This design was run with modified .lib files in place of the original ASAP7 PDK's. Gate delays, capacitances and power were changed (see the excerpt below), so these are not the results of the original ASAP7. The PDK's .lef, .gds and wire RC files are unchanged.

File: config.mk
export PLATFORM = asap7
export DESIGN_NAME = regfile_access_controller
export DESIGN_NICKNAME = d
export VERILOG_FILES = /design/src/rtl/regfile_access_controller.sv
export SDC_FILE = /design/constraint.sdc
export NUM_CORES = 1
export LEC_CHECK = 0
export ABC_AREA = 0
export BUFFER_PORTS_ARGS = -buffer_cell BUFx4_ASAP7_75t_R
export CAP_MARGIN = 20
export CELL_PAD_IN_SITES_DETAIL_PLACEMENT = 0
export CELL_PAD_IN_SITES_GLOBAL_PLACEMENT = 1
export CORE_ASPECT_RATIO = 1.25
export CORE_MARGIN = 0.5
export CORE_UTILIZATION = 45
export CORNER = TC
export DETAILED_ROUTE_END_ITERATION = 8
export PLACE_DENSITY = 0.85
export SLEW_MARGIN = 10
export SYNTH_ARGS = -nofsm -noshare
export SYNTH_HDL_FRONTEND = slang
export SYNTH_SLANG_ARGS = --single-unit
export TC_NLDM_LIB_FILES = /design/modified/asap7sc7p5t_AO_RVT_TT_nldm_211120.lib /design/modified/asap7sc7p5t_INVBUF_RVT_TT_nldm_220122.lib /design/modified/asap7sc7p5t_OA_RVT_TT_nldm_211120.lib /design/modified/asap7sc7p5t_SIMPLE_RVT_TT_nldm_211120.lib /design/modified/asap7sc7p5t_SEQ_RVT_TT_nldm_220123.lib
File: constraint.sdc
# times in ps, capacitances in fF
create_clock -name CLK -period 495 [get_ports CLK]
set_clock_uncertainty 20 [all_clocks]
set_input_delay 0 -clock CLK [delete_from_list [all_inputs] [get_ports CLK]]
set_output_delay 0 -clock CLK [all_outputs]
set_load 2 [all_outputs]
File: src/rtl/regfile_access_controller.sv
// Command-driven WRITE/READ/COPY/SWAP initiator for a 4-entry N-bit register file.
// Define RFC_READBACK_EN to add a VERIFY readback after every write-performing command.
module regfile_access_controller #(
  parameter int N = 4
) (
  input  logic         CLK,
  input  logic         RST,
  input  logic         cmd_valid,
  output logic         cmd_ready,
  input  logic [1:0]   cmd_op,
  input  logic [1:0]   cmd_src,
  input  logic [1:0]   cmd_dst,
  input  logic [N-1:0] cmd_data,
  output logic         rsp_valid,
  input  logic         rsp_ready,
  output logic [N-1:0] rsp_data,
  output logic         rsp_err,
  output logic         WA0,
  output logic         WA1,
  output logic         WrEn,
  output logic [N-1:0] rf_din,
  output logic         RA0,
  output logic         RA1,
  input  logic [N-1:0] rf_dout
);

  typedef enum logic [1:0] {OP_WRITE = 2'b00, OP_READ = 2'b01, OP_COPY = 2'b10, OP_SWAP = 2'b11} op_e;

`ifdef RFC_READBACK_EN
  typedef enum logic [2:0] {IDLE, EXEC, SWAP1, SWAP2, VERIFY, RESP} state_e;
`else
  typedef enum logic [2:0] {IDLE, EXEC, SWAP1, SWAP2, RESP} state_e;
`endif

  state_e       state_q, state_d;
  op_e          op_q, op_d;
  logic [1:0]   src_q, src_d;
  logic [1:0]   dst_q, dst_d;
  logic [N-1:0] data_q, data_d;
  logic [N-1:0] tmp_q, tmp_d;
  logic [N-1:0] result_q, result_d;
  logic         rspValid_q, rspValid_d;
  logic [1:0]   waSel, raSel;
`ifdef RFC_READBACK_EN
  logic [N-1:0] lastWr_q, lastWr_d;
  logic         err_q, err_d;
`endif

  always_comb begin
    state_d    = state_q;
    op_d       = op_q;
    src_d      = src_q;
    dst_d      = dst_q;
    data_d     = data_q;
    tmp_d      = tmp_q;
    result_d   = result_q;
    rspValid_d = 1'b0;
    waSel      = 2'b00;
    raSel      = 2'b00;
    WrEn       = 1'b0;
    rf_din     = '0;
    cmd_ready  = 1'b0;
`ifdef RFC_READBACK_EN
    lastWr_d   = lastWr_q;
    err_d      = err_q;
`endif

    case (state_q)
      IDLE: begin
        // Ready is gated by reset so it reads low for the whole reset interval.
        cmd_ready = RST;
        if (cmd_valid && RST) begin
          op_d   = op_e'(cmd_op);
          src_d  = cmd_src;
          dst_d  = cmd_dst;
          data_d = cmd_data;
          state_d = (op_e'(cmd_op) == OP_SWAP) ? SWAP1 : EXEC;
`ifdef RFC_READBACK_EN
          err_d  = 1'b0;
`endif
        end
      end

      EXEC: begin
        case (op_q)
          OP_WRITE: begin
            waSel    = dst_q;
            rf_din   = data_q;
            WrEn     = 1'b1;
            result_d = data_q;
          end
          OP_READ: begin
            raSel    = src_q;
            result_d = rf_dout;
          end
          OP_COPY: begin
            raSel    = src_q;
            waSel    = dst_q;
            rf_din   = rf_dout;
            WrEn     = 1'b1;
            result_d = rf_dout;
          end
          OP_SWAP: begin
            waSel  = dst_q;
            rf_din = tmp_q;
            WrEn   = 1'b1;
          end
          default: ;
        endcase
`ifdef RFC_READBACK_EN
        lastWr_d = rf_din;
        state_d  = (op_q == OP_READ) ? RESP : VERIFY;
`else
        state_d  = RESP;
`endif
      end

      SWAP1: begin
        raSel   = src_q;
        tmp_d   = rf_dout;
        state_d = SWAP2;
      end

      SWAP2: begin
        // The response of a SWAP is the value landing in src, i.e. old dst.
        raSel    = dst_q;
        waSel    = src_q;
        rf_din   = rf_dout;
        WrEn     = 1'b1;
        result_d = rf_dout;
        state_d  = EXEC;
      end

`ifdef RFC_READBACK_EN
      VERIFY: begin
        raSel   = dst_q;
        err_d   = (rf_dout != lastWr_q);
        state_d = RESP;
      end
`endif

      RESP: begin
        // rsp_valid is registered, so it rises one cycle after RESP is entered.
        rspValid_d = !(rspValid_q && rsp_ready);
        if (rspValid_q && rsp_ready) begin
          state_d = IDLE;
        end
      end

      default: state_d = IDLE;
    endcase
  end

  always_ff @(posedge CLK or negedge RST) begin
    if (!RST) begin
      state_q    <= IDLE;
      op_q       <= OP_WRITE;
      src_q      <= 2'b00;
      dst_q      <= 2'b00;
      data_q     <= '0;
      tmp_q      <= '0;
      result_q   <= '0;
      rspValid_q <= 1'b0;
`ifdef RFC_READBACK_EN
      lastWr_q   <= '0;
      err_q      <= 1'b0;
`endif
    end else begin
      state_q    <= state_d;
      op_q       <= op_d;
      src_q      <= src_d;
      dst_q      <= dst_d;
      data_q     <= data_d;
      tmp_q      <= tmp_d;
      result_q   <= result_d;
      rspValid_q <= rspValid_d;
`ifdef RFC_READBACK_EN
      lastWr_q   <= lastWr_d;
      err_q      <= err_d;
`endif
    end
  end

  assign rsp_valid = rspValid_q;
  assign rsp_data  = result_q;
  assign WA0       = waSel[0];
  assign WA1       = waSel[1];
  assign RA0       = raSel[0];
  assign RA1       = raSel[1];
`ifdef RFC_READBACK_EN
  assign rsp_err   = err_q;
`else
  assign rsp_err   = 1'b0;
`endif

endmodule

File: asap7_excerpts/config.mk
# Some lines of asap7/config.mk
# A value set with ?= is a default, which the design's own settings replace.
export DONT_USE_CELLS          = *x1p*_ASAP7* *xp*_ASAP7*
export DONT_USE_CELLS          += SDF* ICG*
export MIN_ROUTING_LAYER       ?= M2
export MIN_CLK_ROUTING_LAYER   ?= M4
export MAX_ROUTING_LAYER       ?= M7
File: asap7_excerpts/tech.lef
# Some lines of asap7/lef/asap7_tech_1x_201209.lef
LAYER M2
  TYPE ROUTING ;
  DIRECTION HORIZONTAL ;
  WIDTH 0.018 ;
  PITCH 0.045 0.036 ;
END M2
LAYER M3
  TYPE ROUTING ;
  DIRECTION VERTICAL ;
  PITCH 0.036 ;
  WIDTH 0.018 ;
END M3
LAYER M4
  TYPE ROUTING ;
  DIRECTION HORIZONTAL ;
  PITCH 0.048 ;
  WIDTH 0.024 ;
END M4
LAYER M5
  TYPE ROUTING ;
  DIRECTION VERTICAL ;
  PITCH 0.048 ;
  WIDTH 0.024 ;
END M5
LAYER M6
  TYPE ROUTING ;
  DIRECTION HORIZONTAL ;
  PITCH 0.064 ;
  WIDTH 0.032 ;
END M6
LAYER M7
  TYPE ROUTING ;
  DIRECTION VERTICAL ;
  PITCH 0.064 ;
  WIDTH 0.032 ;
  TYPE ROUTING ;
  DIRECTION VERTICAL ;
END M7
# Some lines of asap7/lef/asap7sc7p5t_28_R_1x_220121a.lef
SITE asap7sc7p5t
  CLASS CORE ;
  SIZE 0.054 BY 0.270 ;
END asap7sc7p5t
File: asap7_excerpts/setRC.tcl
# Some lines of asap7/setRC.tcl
# Resistance in kohm and capacitance in fF, per um of wire. Final timing uses extracted values instead.
set_layer_rc -layer M2 -resistance 4.62311E-02 -capacitance 1.84542E-01
set_layer_rc -layer M3 -resistance 3.63251E-02 -capacitance 1.53955E-01
set_layer_rc -layer M4 -resistance 2.03083E-02 -capacitance 1.89434E-01
set_layer_rc -layer M5 -resistance 1.93005E-02 -capacitance 1.71593E-01
set_layer_rc -layer M6 -resistance 1.18619E-02 -capacitance 1.76146E-01
set_layer_rc -layer M7 -resistance 1.25311E-02 -capacitance 1.47030E-01
set_wire_rc -signal -resistance 3.23151E-02 -capacitance 1.73323E-01
set_wire_rc -clock -resistance 5.13971E-02 -capacitance 1.44549E-01
File: asap7_excerpts/modified/cells.lib
/* modified .lib: these are not the original PDK's values */
/* An excerpt, not the whole library; the values are the modified ones that the flow read. Cells:
   for some kinds of gate, the type with the most instances after synthesis (run 1). It also covers
   part of the worst setup path after layout (run 1). Some of that path's arcs have their delay
   table, with only the index points near the path's slews and loads. Where several tables fit an
   arc's edges, the slowest sets its delay; tables that set no delay on this path are left out. The
   other tables are samples, cut to their first index points. All files have the units and
   conditions of the first. Other cells, attributes and tables are omitted. */
/* /design/modified/asap7sc7p5t_AO_RVT_TT_nldm_211120.lib (modified) */
library (asap7sc7p5t_AO_RVT_TT_nldm_211120) {
  delay_model : table_lookup;
  capacitive_load_unit (1,ff);
  leakage_power_unit : "1pW";
  time_unit : "1ps";
  voltage_unit : "1V";
  nom_voltage : 0.7;
  lu_table_template (delay_template_7x7_x1) {
    variable_1 : input_net_transition;
    variable_2 : total_output_net_capacitance;
  }
  power_lut_template (power_template_7x7_x1) {
    variable_1 : input_transition_time;
    variable_2 : total_output_net_capacitance;
  }
  cell (AO21x1_ASAP7_75t_R) {
    area : 0.08748;
    leakage_power () {
      value : 78.8665;
    }
    pin (Y) {
      direction : output;
      function : "(A1 * A2) + (B)";
      max_capacitance : 46.08;
      timing () {
        related_pin : "B";
        timing_sense : positive_unate;
        timing_type : combinational;
        when : "(!A1 * A2)";
        cell_fall (delay_template_7x7_x1) {
          index_1 ("10, 20");
          index_2 ("0.72, 1.44, 2.88");
          values ( \
            "13.8968, 15.8192, 19.1352", \
            "15.509, 17.4186, 20.7401" \
          );
        }
      }
      internal_power () {
        related_pin : "B";
        when : "(!A1 * !A2)";
        rise_power (power_template_7x7_x1) {
          index_1 ("5, 10");
          index_2 ("0.72, 1.44");
          values ( \
            "0.125329, 0.130356", \
            "0.120171, 0.124914" \
          );
        }
      }
    }
    pin (A1) {
      direction : input;
      capacitance : 0.494862;
    }
    pin (A2) {
      direction : input;
      capacitance : 0.507318;
    }
    pin (B) {
      direction : input;
      capacitance : 0.507956;
    }
  }
}
/* /design/modified/asap7sc7p5t_INVBUF_RVT_TT_nldm_220122.lib (modified) */
library (asap7sc7p5t_INVBUF_RVT_TT_nldm_211120) {
  lu_table_template (delay_template_7x7_x1) {
    variable_1 : input_net_transition;
    variable_2 : total_output_net_capacitance;
  }
  cell (BUFx2_ASAP7_75t_R) {
    area : 0.0729;
    leakage_power () {
      value : 91.4054;
    }
    pin (Y) {
      direction : output;
      function : "A";
      max_capacitance : 92.16;
      timing () {
        related_pin : "A";
        timing_sense : positive_unate;
        timing_type : combinational;
        cell_fall (delay_template_7x7_x1) {
          index_1 ("5, 10");
          index_2 ("1.44, 2.88");
          values ( \
            "10.712, 12.4803", \
            "11.6895, 13.4703" \
          );
        }
      }
    }
    pin (A) {
      direction : input;
      capacitance : 0.507565;
    }
  }
  cell (INVx1_ASAP7_75t_R) {
    area : 0.04374;
    leakage_power () {
      value : 42.9734;
    }
    pin (Y) {
      direction : output;
      function : "!A";
      max_capacitance : 46.08;
      timing () {
        related_pin : "A";
        timing_sense : negative_unate;
        timing_type : combinational;
        cell_rise (delay_template_7x7_x1) {
          index_1 ("5, 10");
          index_2 ("0.72, 1.44, 2.88");
          values ( \
            "6.76901, 9.64443, 15.264", \
            "8.52537, 11.3836, 16.9666" \
          );
        }
      }
    }
    pin (A) {
      direction : input;
      capacitance : 0.582732;
    }
  }
}
/* /design/modified/asap7sc7p5t_OA_RVT_TT_nldm_211120.lib (modified) */
library (asap7sc7p5t_OA_RVT_TT_nldm_211120) {
  lu_table_template (delay_template_7x7_x1) {
    variable_1 : input_net_transition;
    variable_2 : total_output_net_capacitance;
  }
  cell (OAI22x1_ASAP7_75t_R) {
    area : 0.1458;
    leakage_power () {
      value : 147.793;
    }
    pin (Y) {
      direction : output;
      function : "(!A1 * !A2) + (!B1 * !B2)";
      max_capacitance : 46.08;
      timing () {
        related_pin : "A1";
        timing_sense : negative_unate;
        timing_type : combinational;
        cell_rise (delay_template_7x7_x1) {
          index_1 ("5, 10, 20");
          index_2 ("0.72, 1.44, 2.88");
          values ( \
            "8.77548, 11.2877, 16.1928", \
            "9.83416, 12.3538, 17.2989", \
            "11.7747, 14.5245, 19.4973" \
          );
        }
      }
    }
    pin (A1) {
      direction : input;
      capacitance : 0.899027;
    }
    pin (A2) {
      direction : input;
      capacitance : 1.01489;
    }
    pin (B1) {
      direction : input;
      capacitance : 0.822148;
    }
    pin (B2) {
      direction : input;
      capacitance : 0.942304;
    }
  }
}
/* /design/modified/asap7sc7p5t_SIMPLE_RVT_TT_nldm_211120.lib (modified) */
library (asap7sc7p5t_SIMPLE_RVT_TT_nldm_211120) {
  lu_table_template (delay_template_7x7_x1) {
    variable_1 : input_net_transition;
    variable_2 : total_output_net_capacitance;
  }
  power_lut_template (power_template_7x7_x1) {
    variable_1 : input_transition_time;
    variable_2 : total_output_net_capacitance;
  }
  cell (AND4x1_ASAP7_75t_R) {
    area : 0.10206;
    leakage_power () {
      value : 55.2767;
    }
    pin (Y) {
      direction : output;
      function : "(A * B * C * D)";
      max_capacitance : 46.08;
    }
    pin (A) {
      direction : input;
      capacitance : 0.523266;
    }
    pin (B) {
      direction : input;
      capacitance : 0.486218;
    }
    pin (C) {
      direction : input;
      capacitance : 0.483388;
    }
    pin (D) {
      direction : input;
      capacitance : 0.499646;
    }
  }
  cell (AND5x1_ASAP7_75t_R) {
    area : 0.11664;
    pin (Y) {
      direction : output;
      function : "(A * B * C * D * E)";
      max_capacitance : 368.64;
      timing () {
        related_pin : "B";
        timing_sense : positive_unate;
        timing_type : combinational;
        cell_rise (delay_template_7x7_x1) {
          index_1 ("40, 80");
          index_2 ("11.52, 23.04");
          values ( \
            "66.4048, 100.664", \
            "72.0886, 106.373" \
          );
        }
      }
    }
    pin (A) {
      direction : input;
      capacitance : 0.4536;
    }
    pin (B) {
      direction : input;
      capacitance : 0.411543;
    }
    pin (C) {
      direction : input;
      capacitance : 0.410726;
    }
    pin (D) {
      direction : input;
      capacitance : 0.411992;
    }
    pin (E) {
      direction : input;
      capacitance : 0.444421;
    }
  }
  cell (NAND2x1_ASAP7_75t_R) {
    area : 0.08748;
    leakage_power () {
      value : 103.096;
    }
    pin (Y) {
      direction : output;
      function : "(!A) + (!B)";
      max_capacitance : 46.08;
      timing () {
        related_pin : "A";
        timing_sense : negative_unate;
        timing_type : combinational;
        cell_rise (delay_template_7x7_x1) {
          index_1 ("5, 10");
          index_2 ("0.72, 1.44, 2.88");
          values ( \
            "8.50922, 10.9399, 15.6807", \
            "9.91585, 12.4263, 17.1513" \
          );
        }
      }
    }
    pin (A) {
      direction : input;
      capacitance : 1.20802;
    }
    pin (B) {
      direction : input;
      capacitance : 1.2082;
    }
  }
  cell (NOR2x1_ASAP7_75t_R) {
    area : 0.08748;
    leakage_power () {
      value : 42.6727;
    }
    pin (Y) {
      direction : output;
      function : "(!A * !B)";
      max_capacitance : 46.08;
      timing () {
        related_pin : "B";
        timing_sense : negative_unate;
        timing_type : combinational;
        cell_fall (delay_template_7x7_x1) {
          index_1 ("40, 80, 160");
          index_2 ("0.72, 1.44, 2.88");
          values ( \
            "9.47255, 12.1361, 16.2467", \
            "12.5168, 16.0955, 21.7647", \
            "16.7246, 21.6079, 29.3209" \
          );
        }
      }
      internal_power () {
        related_pin : "B";
        rise_power (power_template_7x7_x1) {
          index_1 ("5, 10");
          index_2 ("0.72, 1.44, 2.88");
          values ( \
            "0.355806, 0.36278, 0.36779", \
            "0.344526, 0.355256, 0.358232" \
          );
        }
      }
    }
    pin (A) {
      direction : input;
      capacitance : 1.06144;
    }
    pin (B) {
      direction : input;
      capacitance : 1.07821;
    }
  }
  cell (OR2x2_ASAP7_75t_R) {
    area : 0.08748;
    leakage_power () {
      value : 76.5949;
    }
    pin (Y) {
      direction : output;
      function : "(A) + (B)";
      max_capacitance : 92.16;
      timing () {
        related_pin : "A";
        timing_sense : positive_unate;
        timing_type : combinational;
        cell_rise (delay_template_7x7_x1) {
          index_1 ("5, 10");
          index_2 ("1.44, 2.88");
          values ( \
            "16.8211, 19.8883", \
            "18.425, 21.5067" \
          );
        }
      }
    }
    pin (A) {
      direction : input;
      capacitance : 0.516851;
    }
    pin (B) {
      direction : input;
      capacitance : 0.531179;
    }
  }
  cell (TIEHIx1_ASAP7_75t_R) {
    area : 0.04374;
    leakage_power () {
      value : 0.569941;
    }
    pin (H) {
      direction : output;
      function : "1";
    }
  }
}
/* /design/modified/asap7sc7p5t_SEQ_RVT_TT_nldm_220123.lib (modified) */
library (asap7sc7p5t_SEQ_RVT_TT_nldm_220123) {
  lu_table_template (delay_template_7x7) {
    variable_1 : input_net_transition;
    variable_2 : total_output_net_capacitance;
  }
  power_lut_template (passive_power_template_7x1) {
    variable_1 : input_transition_time;
  }
  cell (DFFASRHQNx1_ASAP7_75t_R) {
    area : 0.37908;
    leakage_power () {
      value : 216.416;
    }
    pin (QN) {
      direction : output;
      function : "IQN";
      max_capacitance : 46.08;
      timing () {
        related_pin : "CLK";
        timing_sense : non_unate;
        timing_type : rising_edge;
        cell_rise (delay_template_7x7) {
          index_1 ("10, 20, 40");
          index_2 ("5.76, 11.52");
          values ( \
            "50.9282, 66.2237", \
            "53.0441, 68.3525", \
            "56.5583, 71.8515" \
          );
        }
      }
    }
    pin (CLK) {
      direction : input;
      capacitance : 0.41198;
      internal_power () {
        when : "(!D * !RESETN * !SETN * !QN)";
        rise_power (passive_power_template_7x1) {
          index_1 ("5, 10");
          values ( \
            "0.360469, 0.356546" \
          );
        }
      }
    }
    pin (D) {
      direction : input;
      capacitance : 0.499894;
    }
    pin (RESETN) {
      direction : input;
      capacitance : 0.658413;
    }
    pin (SETN) {
      direction : input;
      capacitance : 0.960711;
    }
    ff (IQN,IQNN) {
      clear : "!SETN";
      clocked_on : "CLK";
      next_state : "!D";
      preset : "!RESETN";
    }
  }
}
(results with the modified .lib)
## Word level (Yosys, flattened, before mapping)

Index checks and enable logic that the tools add are counted.

- Eq/ne operators: 11
- Multiplexer cells: 16
- Reductions and logical operators: 11

Operators by type and width:

| operator | number |
|---|---|
| one-hot mux 4 bit (2 select lines) | 3 |
| one-hot mux 3 bit (5 select lines) | 1 |
| one-hot mux 4 bit (3 select lines) | 1 |
| == test 2 bit, second input constant | 3 |
| == test 3 x 2 -> 1 bit, second input constant | 2 |
| 2-to-1 mux 2 bit | 3 |
| 2-to-1 mux 3 bit | 2 |
| one-hot mux 2 bit (3 select lines) | 1 |
| AND reduction 2 bit | 3 |
| inequality test 2 bit, second input constant | 2 |
| one-hot mux 2 bit (2 select lines) | 1 |
| == test 3 x 1 -> 1 bit, second input constant | 1 |
| == test 3 bit, second input constant | 1 |
| zero test 3 bit | 1 |
| 2-to-1 mux 1 bit | 3 |
| inequality test 3 x 2 -> 1 bit, second input constant | 1 |
| OR reduction 3 bit | 1 |
| == test 2 x 1 -> 1 bit, second input constant | 1 |
| logical AND 1 bit | 2 |
| zero test 2 bit | 1 |
| one-hot mux 1 bit (2 select lines) | 1 |
| nonzero test 2 bit | 1 |
| OR reduction 2 bit | 1 |
| zero test 1 bit | 1 |

- Register bits after elaboration: 22
- Output and inout port bits: 16
- Logic and storage cells: 46

## Depth between registers and ports, before layout

Gate-level depths: netlist (run 1).

- Depth after elaboration: 4
- Gate-level depth with buffers: 6

## Worst setup path after synthesis (run 1)

Ideal clock, no wire load.

- Kind: register to register
- From: register op_q[0]
- To: register result_q[3], in the netlist rsp_data[3]
- Setup time: 12.4 ps
- Data arrival time: 134.4 ps
- Required time: 462.6 ps
- Path slack: 328.2 ps
- Stages on the path, launching flop included: 6
- Clock period less this slack: 166.8 ps
- Cell sequence: DFFASRHQNx1 > OR2x2 > BUFx6f > OA211x2 > OA21x2 > AOI22x1

- Cells in the longest elaborated chain, start to end: 4
- Elaborated cells on any way between the ends: 8
- Classes of those cells: 3 x eq/ne; 2 x mux; 3 x reduce/logical

RTL lines:

| element | line | source |
|---|---|---|
| start, declared | 36 | `op_e op_q, op_d;` |
| start signal, assigned | 170 | `op_q <= op_d;` |
| == test 2 bit / == test 2 x 1 -> 1 bit (equally long branches) | 85 | `case (op_q)` |
| OR reduction 2 bit (no source line) | - |  |
| one-hot mux 4 bit (2 select lines) / inequality test 3 x 2 -> 1 bit (equally long branches) | - |  |
| one-hot mux 4 bit (2 select lines) / AND reduction 2 bit (equally long branches) | - |  |
| end signal, assigned | 175 | `result_q <= result_d;` |
| end, declared | 41 | `logic [N-1:0] result_q, result_d;` |

Several ways; a longest one is shown, not always the timed one.
A chain may end at the register's enable or synchronous reset.

## Final worst setup path (run 1)

- From: register state_q[0]
- To: register data_q[1]

- Cells in the longest elaborated chain, start to end: 2

RTL lines:

| element | line | source |
|---|---|---|
| start, declared | 35 | `state_e state_q, state_d;` |
| start signal, assigned | 169 | `state_q <= state_d;` |
| zero test 3 bit | 68 | `case (state_q)` |
| AND reduction 2 bit (no source line) | - |  |
| end signal, assigned | 173 | `data_q <= data_d;` |
| end, declared | 39 | `logic [N-1:0] data_q, data_d;` |

Every way passes these cells.

## Use of the excerpt's cells after synthesis (run 1)

Cells by type:

| cell | number | area (um2) |
|---|---|---|
| DFFASRHQNx1 | 22 | 8.340 |
| AO21x1 | 15 | 1.312 |
| NOR2x1 | 14 | 1.225 |
| INVx1 | 11 | 0.481 |
| NAND2x1 | 9 | 0.787 |
| BUFx2 | 7 | 0.510 |
| OAI22x1 | 6 | 0.875 |
| AND4x1 | 4 | 0.408 |
| OR2x2 | 2 | 0.175 |
| AND5x1 | 1 | 0.117 |
| TIEHIx1 | 1 | 0.044 |
| other types (16) | 34 | 3.776 |
| all cells | 126 | 18.050 |

## Worst setup path after layout (run 1), arc by arc

Extracted parasitics: loads include the wires, and delays are computed at the effective capacitance, not at the whole load.

- Kind: register to register
- Launch clock arrival: 26.1 ps

Arcs:

| cell | arc | edge in and out | input wire delay (ps) | input transition (ps) | load (fF) | cell delay (ps) |
|---|---|---|---|---|---|---|
| DFFASRHQNx1 | CLK to QN | rise to rise | 0.0 | 20.6 | 8.24 | 59.4 |
| AND5x1 | B to Y | rise to rise | 0.4 | 55.1 | 18.70 | 87.4 |
| NOR2x1 | B to Y | rise to fall | 6.2 | 137.0 | 0.83 | 16.2 |
| AO21x1 | B to Y | fall to fall | 0.1 | 18.1 | 0.81 | 15.4 |
| BUFx2 | A to Y | fall to fall | 0.1 | 8.1 | 0.79 | 10.5 |

- Data arrival time: 221.8 ps
- Required time: 498.6 ps
- Path slack: 276.8 ps

(results with the modified .lib)
==> results.md, run 1 <==
* Status: finished, final reports clean
* Main flop type after synthesis: DFFASRHQNx1
* Hold-fix buffers, CTS at 65
* Max Cap Viol at 0
* Cell Pwr Density at roughly 12,000 mW/mm^2
* Clock share of power at 9.6%
* XOR/XNOR Fraction of Synth Area at 0%
* M2 WL at 126 um
* Crit path max fanout at 20
* Remaining DRCs at 0
* Detailed Route Iter0 Violations at 31
* Place WS at 284 ps
* Antenna Nets Post-Route at 0
* # rows at 26
* Compound-Gate Fraction of Synth Area at 26.2%
* M4 WL at 38 um
* Largest buffer count on any clock path at 2
* Post-Syn Area at 18.1 um^2
* Ratio of cells with drive above 1 in the final layout at 49.2%
* Yosys cell types at 27
* Final WL at 367 um
* Largest cells by area after synthesis: DFFASRHQNx1, AO21x1, NOR2x1
* Crit path max-delay cell type: AND5x1
* Setup crit start kind: flop
* Max frequency at 4580 MHz
* Critical path data required time at 499 ps
* Main combinational cell family by area after synthesis: compound AO/OA/AOI/OAI gates
* Worst skew pair latency at ~26 ps
* DR WL M3 at about 190 um
* Clock Tree Root: BUFx2
* Layout area overhead at 55.4%
* Die Area at 53.8 um^2
* Worst rel slew slack at 57.2%
* Ys async rst share at 100%
* Largest net degree at the start of global routing at 23
* Setup Buffers After CTS at 0
* Power share of the combinational group at approximately half
* Core Region at 39.4 um^2
* Final Critical Period at 218 ps
* Hold path cells at 6
* Finished Cell Area at 28.1 um^2
* Nets at 257
* Final WS setup at about 280 ps
* CTS tree: built
* Placed cell areas at around 23 um^2
* Overall via count from detail_route at 1,598
* Drt via density at 5.51
* TritonCTS Buffers at 3
* GRT overflow at 0
* Sequential element share of the synthesized area at between 40 and 50%
* Slew Limit Fails at 0
* Switch share at 30.1%
* Hold Crit Class: in -> reg
* DR pass1 iterations at 2
* Crit Path Class: reg -> reg
* Sequential share of power at 40.9%
* TNS Setup at 0 ps
* Die height at 8.08 um
* Largest area contributor in the netlist: DFFASRHQNx1
* RSZ-0062 raised after global routing: false
* Gpl congestion at 0.514
* # IOs at 34
* Initial Utilization at 45.8%
* Total track usage at about 9%
* Power Total at 0.000350 W
* Cells on worst reg2reg path at 4
* Simple-gate share of the synthesized area at 18.7%
* Top cell type's share of synthesized area at between 40% and 50%
* Period utilization at 44.1%
* N_diodes at 0
* Post-Synthesis Cells at 126
* Worst-margin pin slew at 137 ps
* Syn Area/Cell at 0.143 um^2
* Post-CTS sizing at 0
* Crit path cell chain: AND5x1, NOR2x1, AO21x1, BUFx2
* Buffers on Ports at 32
* CTS Sinks at 22
* Clock-pin slew on the worst setup and hold paths at 21 ps
* Hold Vio Cnt, Final at 0
* Endpoints failing setup at 0
* Synth Register Bits at 22
* Die width at 6.66 um
* Psw at around 0.00011 W
* VDD IR max at 0.00502 V
* Number of global-route vias before repair at 1,554
* Static Leakage at ~15 nW
* First-pass GRT wire length at 628 um
* Crit end category: flop
* WP data arrival at 222 ps
* Wire per inst at approximately 1.3 um
* Worst path max stage delay at 87 ps
* Yosys warnings at 1
* CTS H-tree depth at 1
* DP HPWL at 239 um
* Adder-cell share of the synthesized area at 0%
* Int Pwr at between 0.0002 and 0.00025 W
## path summary, 6_finish.rpt
kind | slack (ps) | to | from
min reg2reg | 13 | rsp_data[3] | rsp_data[3]
max | 277 | data_q[1] | state_q[0]
max in group asynchronous | 434 | tmp_q[0] | RST
max reg2reg | 277 | data_q[1] | state_q[0]
min | 1 | rsp_data[0] | rf_dout[0]
min in group asynchronous | 4 | rsp_data[3] | RST
## layout make-up
class                   count  area [um^2]
clock buffers               4        0.394
fillers                   203         11.4
inverters                  14        0.700
multi-input cells          78         8.09
flip-flops and latches     22         8.34
well taps                  52         1.52
tie cells                  23         1.01
repair buffers             97         8.00
## flip-flops by register name, summed over array words and instances, names as in the netlist
name and cells:
tmp_q 4, rsp_data 4, data_q 4, dst_q 2, state_q 3, rsp_valid 1
op_q 2, src_q 2
## power groups by stage
| stage | combinational [W] | sequential, W | clock, W |
|---|---|---|---|
| 6_report | 0.000174 | 0.000143 | 0.0000336 |
| 5_1_grt | 0.000180 | 0.000145 | 0.0000354 |
| 4_1_cts | 0.000172 | 0.000143 | 0.0000341 |
| 3_5_place_dp | 0.000139 | 0.000145 | 0 |
| 3_3_place_gp | 0.000137 | 0.000145 | 0 |
| 2_1_floorplan | 0.000114 | 0.000138 | 0 |
## Yosys cell counts, types with 2 or more instances
library cell and instances:
INVx1 11, AND3x1 4, OAI22x1 6, OR2x2 2
NOR2x1 14, AO22x1 4, DFFASRHQNx1 22, OA211x2 2
BUFx3 2, AO21x1 15, INVx2 2, AND4x1 4
OA21x2 6, AOI22x1 4, NAND2x1 9, AO32x1 2
BUFx2 7
## placed cells by master (no fill, tap or decap), drive strengths merged
master / n
AND3: 4
AND4: 5
AND5: 1
AO21: 15
AO22: 4
AO31: 1
AO32: 2
AOI22: 4
BUF: 101
DFFASRHQN: 22
INV: 14
NAND2: 9
NOR2: 14
OA21: 6
OA211: 2
OAI21: 1
OAI22: 6
OR2: 2
OR3: 2
TIEHI: 22
TIELO: 1
## through the flow
| stage | utilization (%) | std cells | hold WS [ps] |
|---|---|---|---|
| 5_1_grt | 71.2 | 290 | 0.546 |
| 3_3_place_gp | 58.1 | 221 | -13.6 |
| 6_report | 71.2 | 290 | 1.23 |
| 4_1_cts | 71.2 | 290 | 0.405 |
| 2_1_floorplan | - | 147 | -33.3 |
| 3_5_place_dp | 58.1 | 221 | -13.5 |
## worst max-delay path, delay by kind of cell (launching register included)
family / cells / cell delay [ps]
AND/OR/NAND/NOR: 2 / 104
flip-flops: 1 / 59
AO/OA/AOI/OAI: 1 / 15
buffers and inverters: 1 / 11
## per-layer routing
layer | part of all wire [%] | track usage (%) | vias to the layer above
M4 | 10 | 2.11 | 15
M5 | 1.9 | 2.08 | 0
M3 | 53 | 18.9 | 114
M6 | 0 | 0 | 0
M2 | 34 | 19.9 | 836
M1 | - | - | 633
M7 | 0 | 0 | -
## cell families (layout without fill, tap and decap cells)
group,after synthesis,after routing
compound gates,41,41
simple gates,37,37
buf+inv,24,115
flops,22,22
other cells,2,23
No activity file was read; power rests on OpenSTA's default activity.
==> inputs of run 2 (changes only) <==
--- a/config.mk
+++ b/config.mk
@@ -5,17 +5,17 @@
 export SDC_FILE = /design/constraint.sdc
 export NUM_CORES = 1
 export LEC_CHECK = 0
-export ABC_AREA = 0
+export ABC_AREA = 1
 export BUFFER_PORTS_ARGS = -buffer_cell BUFx4_ASAP7_75t_R
 export CAP_MARGIN = 20
 export CELL_PAD_IN_SITES_DETAIL_PLACEMENT = 0
 export CELL_PAD_IN_SITES_GLOBAL_PLACEMENT = 1
 export CORE_ASPECT_RATIO = 1.25
 export CORE_MARGIN = 0.5
-export CORE_UTILIZATION = 45
+export CORE_UTILIZATION = 39
 export CORNER = TC
 export DETAILED_ROUTE_END_ITERATION = 8
-export PLACE_DENSITY = 0.85
+export PLACE_DENSITY = 0.77
 export SLEW_MARGIN = 10
 export SYNTH_ARGS = -nofsm -noshare
 export SYNTH_HDL_FRONTEND = slang
==> constraint.sdc (replaced) <==
# times in ps, capacitances in fF
create_clock -name CLK -period 184 [get_ports CLK]
set_clock_uncertainty 20 [all_clocks]
set_input_delay 0 -clock CLK [delete_from_list [all_inputs] [get_ports CLK]]
set_output_delay 0 -clock CLK [all_outputs]
set_load 2 [all_outputs]
(results with the modified .lib)
==> results.md, run 2 <==
* Clock-pin slew on the worst setup and hold paths at 22 ps (+2 ps)
* Period utilization at 96.4%
* DR WL M3 at 248 um (+28%)
* Clock share of power at 6.5% (-3.1 points)
* TNS Setup at 0 ps (unchanged)
* Synth cell count leaders: NOR2x1, DFFASRHQNx1, AOI21x1, AO21x1, INVx1
* Crit path max fanout at 4 (-80%)
* Sequential share of power at 34.2% (-6.7 points)
* Power share of the combinational group at 59.3% (+9.8 points)
* WP data arrival at 157 ps (-64 ps)
* Wire per inst at 1.24 um (-1.7%)
* Adder-cell share of the synthesized area at 0% (unchanged)
* Status: finished, final reports clean
* Core Region at 52.5 um^2 (+33%)
* Most frequent cells in the layout: BUFx2, BUFx4, NOR2x1
* Initial Utilization at 39.6% (-6.1 points)
* M4 WL at 17 um (-55%)
* Number of global-route vias before repair at 1,791 (+15%)
* Leading cell type in the layout, fill and taps excluded: BUFx2
* Worst hold slack at 1.89 ps (+0.658 ps)
* Most frequent cell after synthesis: NOR2x1
* Worst skew pair latency at 27 ps (about the same)
* Max Cap Viol at 0 (unchanged)
* Simple-gate share of the synthesized area at 22.3% (+3.6 points)
* Final Critical Period at 177 ps
* Top cell type's share of synthesized area at 40.1% (-6.1 points)
* Yosys cell types at 22 (-19%)
* Die Area at 69.0 um^2 (+28%)
* Synth Register Bits at 22 (unchanged)
* Post-Syn Area at 20.8 um^2 (+15%)
* Storage element area at 8.34 um^2 (unchanged)
* Ys async rst share at 100% (unchanged)
* Footprint of the multi-input gates at 10.8 um^2 (+33%)
* Antenna Nets Post-Route at 0 (unchanged)
* Largest net degree at the start of global routing at 23 (unchanged)
* Power Total at 0.00108 W (+210%)
* Layout area overhead at 58.7%
* Int Pwr at 0.000707 W (+190%)
* Drt via density at 5.00 (-9.2%)
* Remaining DRCs at 0 (unchanged)
* Detailed Route Iter0 Violations at 32 (+3.2%)
* Post-Synthesis Cells at 150 (+19%)
* GRT overflow at 0 (unchanged)
* Worst rel slew slack at 83.1% (+26 points)
* First-pass GRT wire length at 744 um (+18%)
* Place WS at 5.61 ps (-278 ps)
* XOR/XNOR Fraction of Synth Area at 0% (unchanged)
* # rows at 30 (+15%)
* CTS tree: built
* Final WL at 428 um (+17%)
* Gpl congestion at 0.494 (-3.9%)
* Slew Limit Fails at 0 (unchanged)
* Crit Path Class: reg -> out
* Critical path data required time at 164 ps (-335 ps)
* Total track usage at 8.39% (-0.50 points)
* DR pass1 iterations at 2 (unchanged)
* Compound-Gate Fraction of Synth Area at 28.9% (+2.7 points)
* Max frequency at between 5000 and 6000 MHz
* Main flop type after synthesis: DFFASRHQNx1
* Syn Area/Cell at 0.139 um^2 (-3.2%)
* Die height at 9.17 um (+13%)
* Yosys warnings at 1 (unchanged)
* Switch share at 34.4% (+4.3 points)
* Final WS setup at 6.67 ps (-270 ps)
* Nets at 303 (+18%)
* VDD IR max at 0.00573 V (+14%)
* Sequential element share of the synthesized area at 40.1% (-6.1 points)
* Clock Tree Root: BUFx2
* Cell Pwr Density at 32,700 mW/mm^2 (+160%)
* Ratio of cells with drive above 1 in the final layout at 48.9% (-0.22 points)
* Crit end category: primary output
* Worst-margin pin slew at 54.0 ps (-83.1 ps)
* Largest area contributor in the netlist: DFFASRHQNx1
* Largest buffer count on any clock path at 2 (unchanged)
* DP HPWL at 303 um (+27%)
* M2 WL at 146 um (+16%)
* CTS Sinks at 22 (unchanged)
* Buffers on Ports at 32 (unchanged)
* TritonCTS Buffers at 3 (unchanged)
* Main combinational cell family by area after synthesis: compound AO/OA/AOI/OAI gates
* CTS H-tree depth at 1 (unchanged)
* Hold Vio Cnt, Final at 0 (unchanged)
* Setup crit start kind: flop
* Die width at 7.53 um (+13%)
* Static Leakage at 17.6 nW (+21%)
* # IOs at 34 (unchanged)
* RSZ-0062 raised after global routing: false
* Endpoints failing setup at 0 (unchanged)
* Psw at 0.000371 W (+250%)
* FILL cells at 274 (+35%)
* Overall via count from detail_route at 1,721 (+7.7%)
* Hold Crit Class: in -> reg
* Largest cells by area after synthesis: DFFASRHQNx1, AOI21x1, NOR2x1
* N_diodes at 0 (unchanged)
==> run 2: cell types whose count changed after synthesis, moves of 4 or more <==
cell	before	now
AND4x1	4	0
AOI211x1	0	7
OA21x2	6	0
AOI22x1	4	0
NOR3x1	0	4
NOR2x1	14	25
BUFx2	7	3
AOI21x1	0	20
AND2x2	0	7
INVx1	11	15
AO22x1	4	0
==> run 2: path summary, 6_finish.rpt <==
kind                       slack (ps)     endpoint  depth (start not counted)   startpoint
max reg2reg                        12    data_q[0]                          7   state_q[0]
max in group asynchronous         123     tmp_q[0]                          6          RST
min reg2reg                        14     dst_q[1]                          1     dst_q[1]
max                                 7          WA1                          7   state_q[0]
min in group asynchronous           3  rsp_data[0]                          6          RST
min                                 2    data_q[3]                          7  cmd_data[3]
==> run 2: what timing repair did <==
action,in CTS,in global routing
hold buffers,69,0
endpoints found under the hold margin,44,0
resized for setup,0,4
setup endpoints to repair,8,18
setup buffers,4,5
pin swaps,1,1
==> run 2: area by class of cell <==
cell class / instances / share of cell area (%)
clock buffer: 3 / 0.663
sequential: 22 / 25.3
tie: 23 / 3.05
inverter: 21 / 3.18
multi-input combinational: 98 / 32.6
tap: 60 / 5.30
clock inverter: 1 / 0.221
timing repair buffer: 116 / 29.7
==> run 2: cell families after synthesis <==
| kind of cell | count (synthesis) |
|---|---|
| compound gates | 51 |
| simple gates | 47 |
| buf+inv | 28 |
| flops | 22 |
| other cells | 2 |
==> run 2: routing by layer <==
metal,share of wire [%],track usage (%)
M2,34,16.5
M3,58,19.4
M4,4.0,1.39
M5,3.5,2.96
M6,0,0
M7,0,0
==> run 2: through the flow <==
stage / util (%) / cell area (um^2) / instances
2_1_floorplan: - / 21.7 / 171
3_3_place_gp: 50.6 / 26.6 / 262
3_5_place_dp: 50.6 / 26.6 / 262
4_1_cts: 61.4 / 32.3 / 339
5_1_grt: 62.9 / 33.0 / 344
6_report: 62.9 / 33.0 / 344
==> run 2: critical path, stage by stage, from the launching register on <==
cell         delay, ps
DFFASRHQNx1         43
INVx3               12
NAND2x2             14
NOR2x2              12
INVx3               12
NOR2x1               6
AO21x1              14
BUFx4               15
==> run 2: power by group through the flow <==
| stage | clock network [W] | logic [W] | registers [W] |
|---|---|---|---|
| after floorplan | 0 | 0.000383 | 0.000374 |
| after global placement | 0 | 0.000494 | 0.000389 |
| after detailed placement | 0 | 0.000500 | 0.000391 |
| after CTS | 0.0000714 | 0.000583 | 0.000382 |
| after global routing | 0.0000753 | 0.000665 | 0.000372 |
| final | 0.0000704 | 0.000639 | 0.000369 |
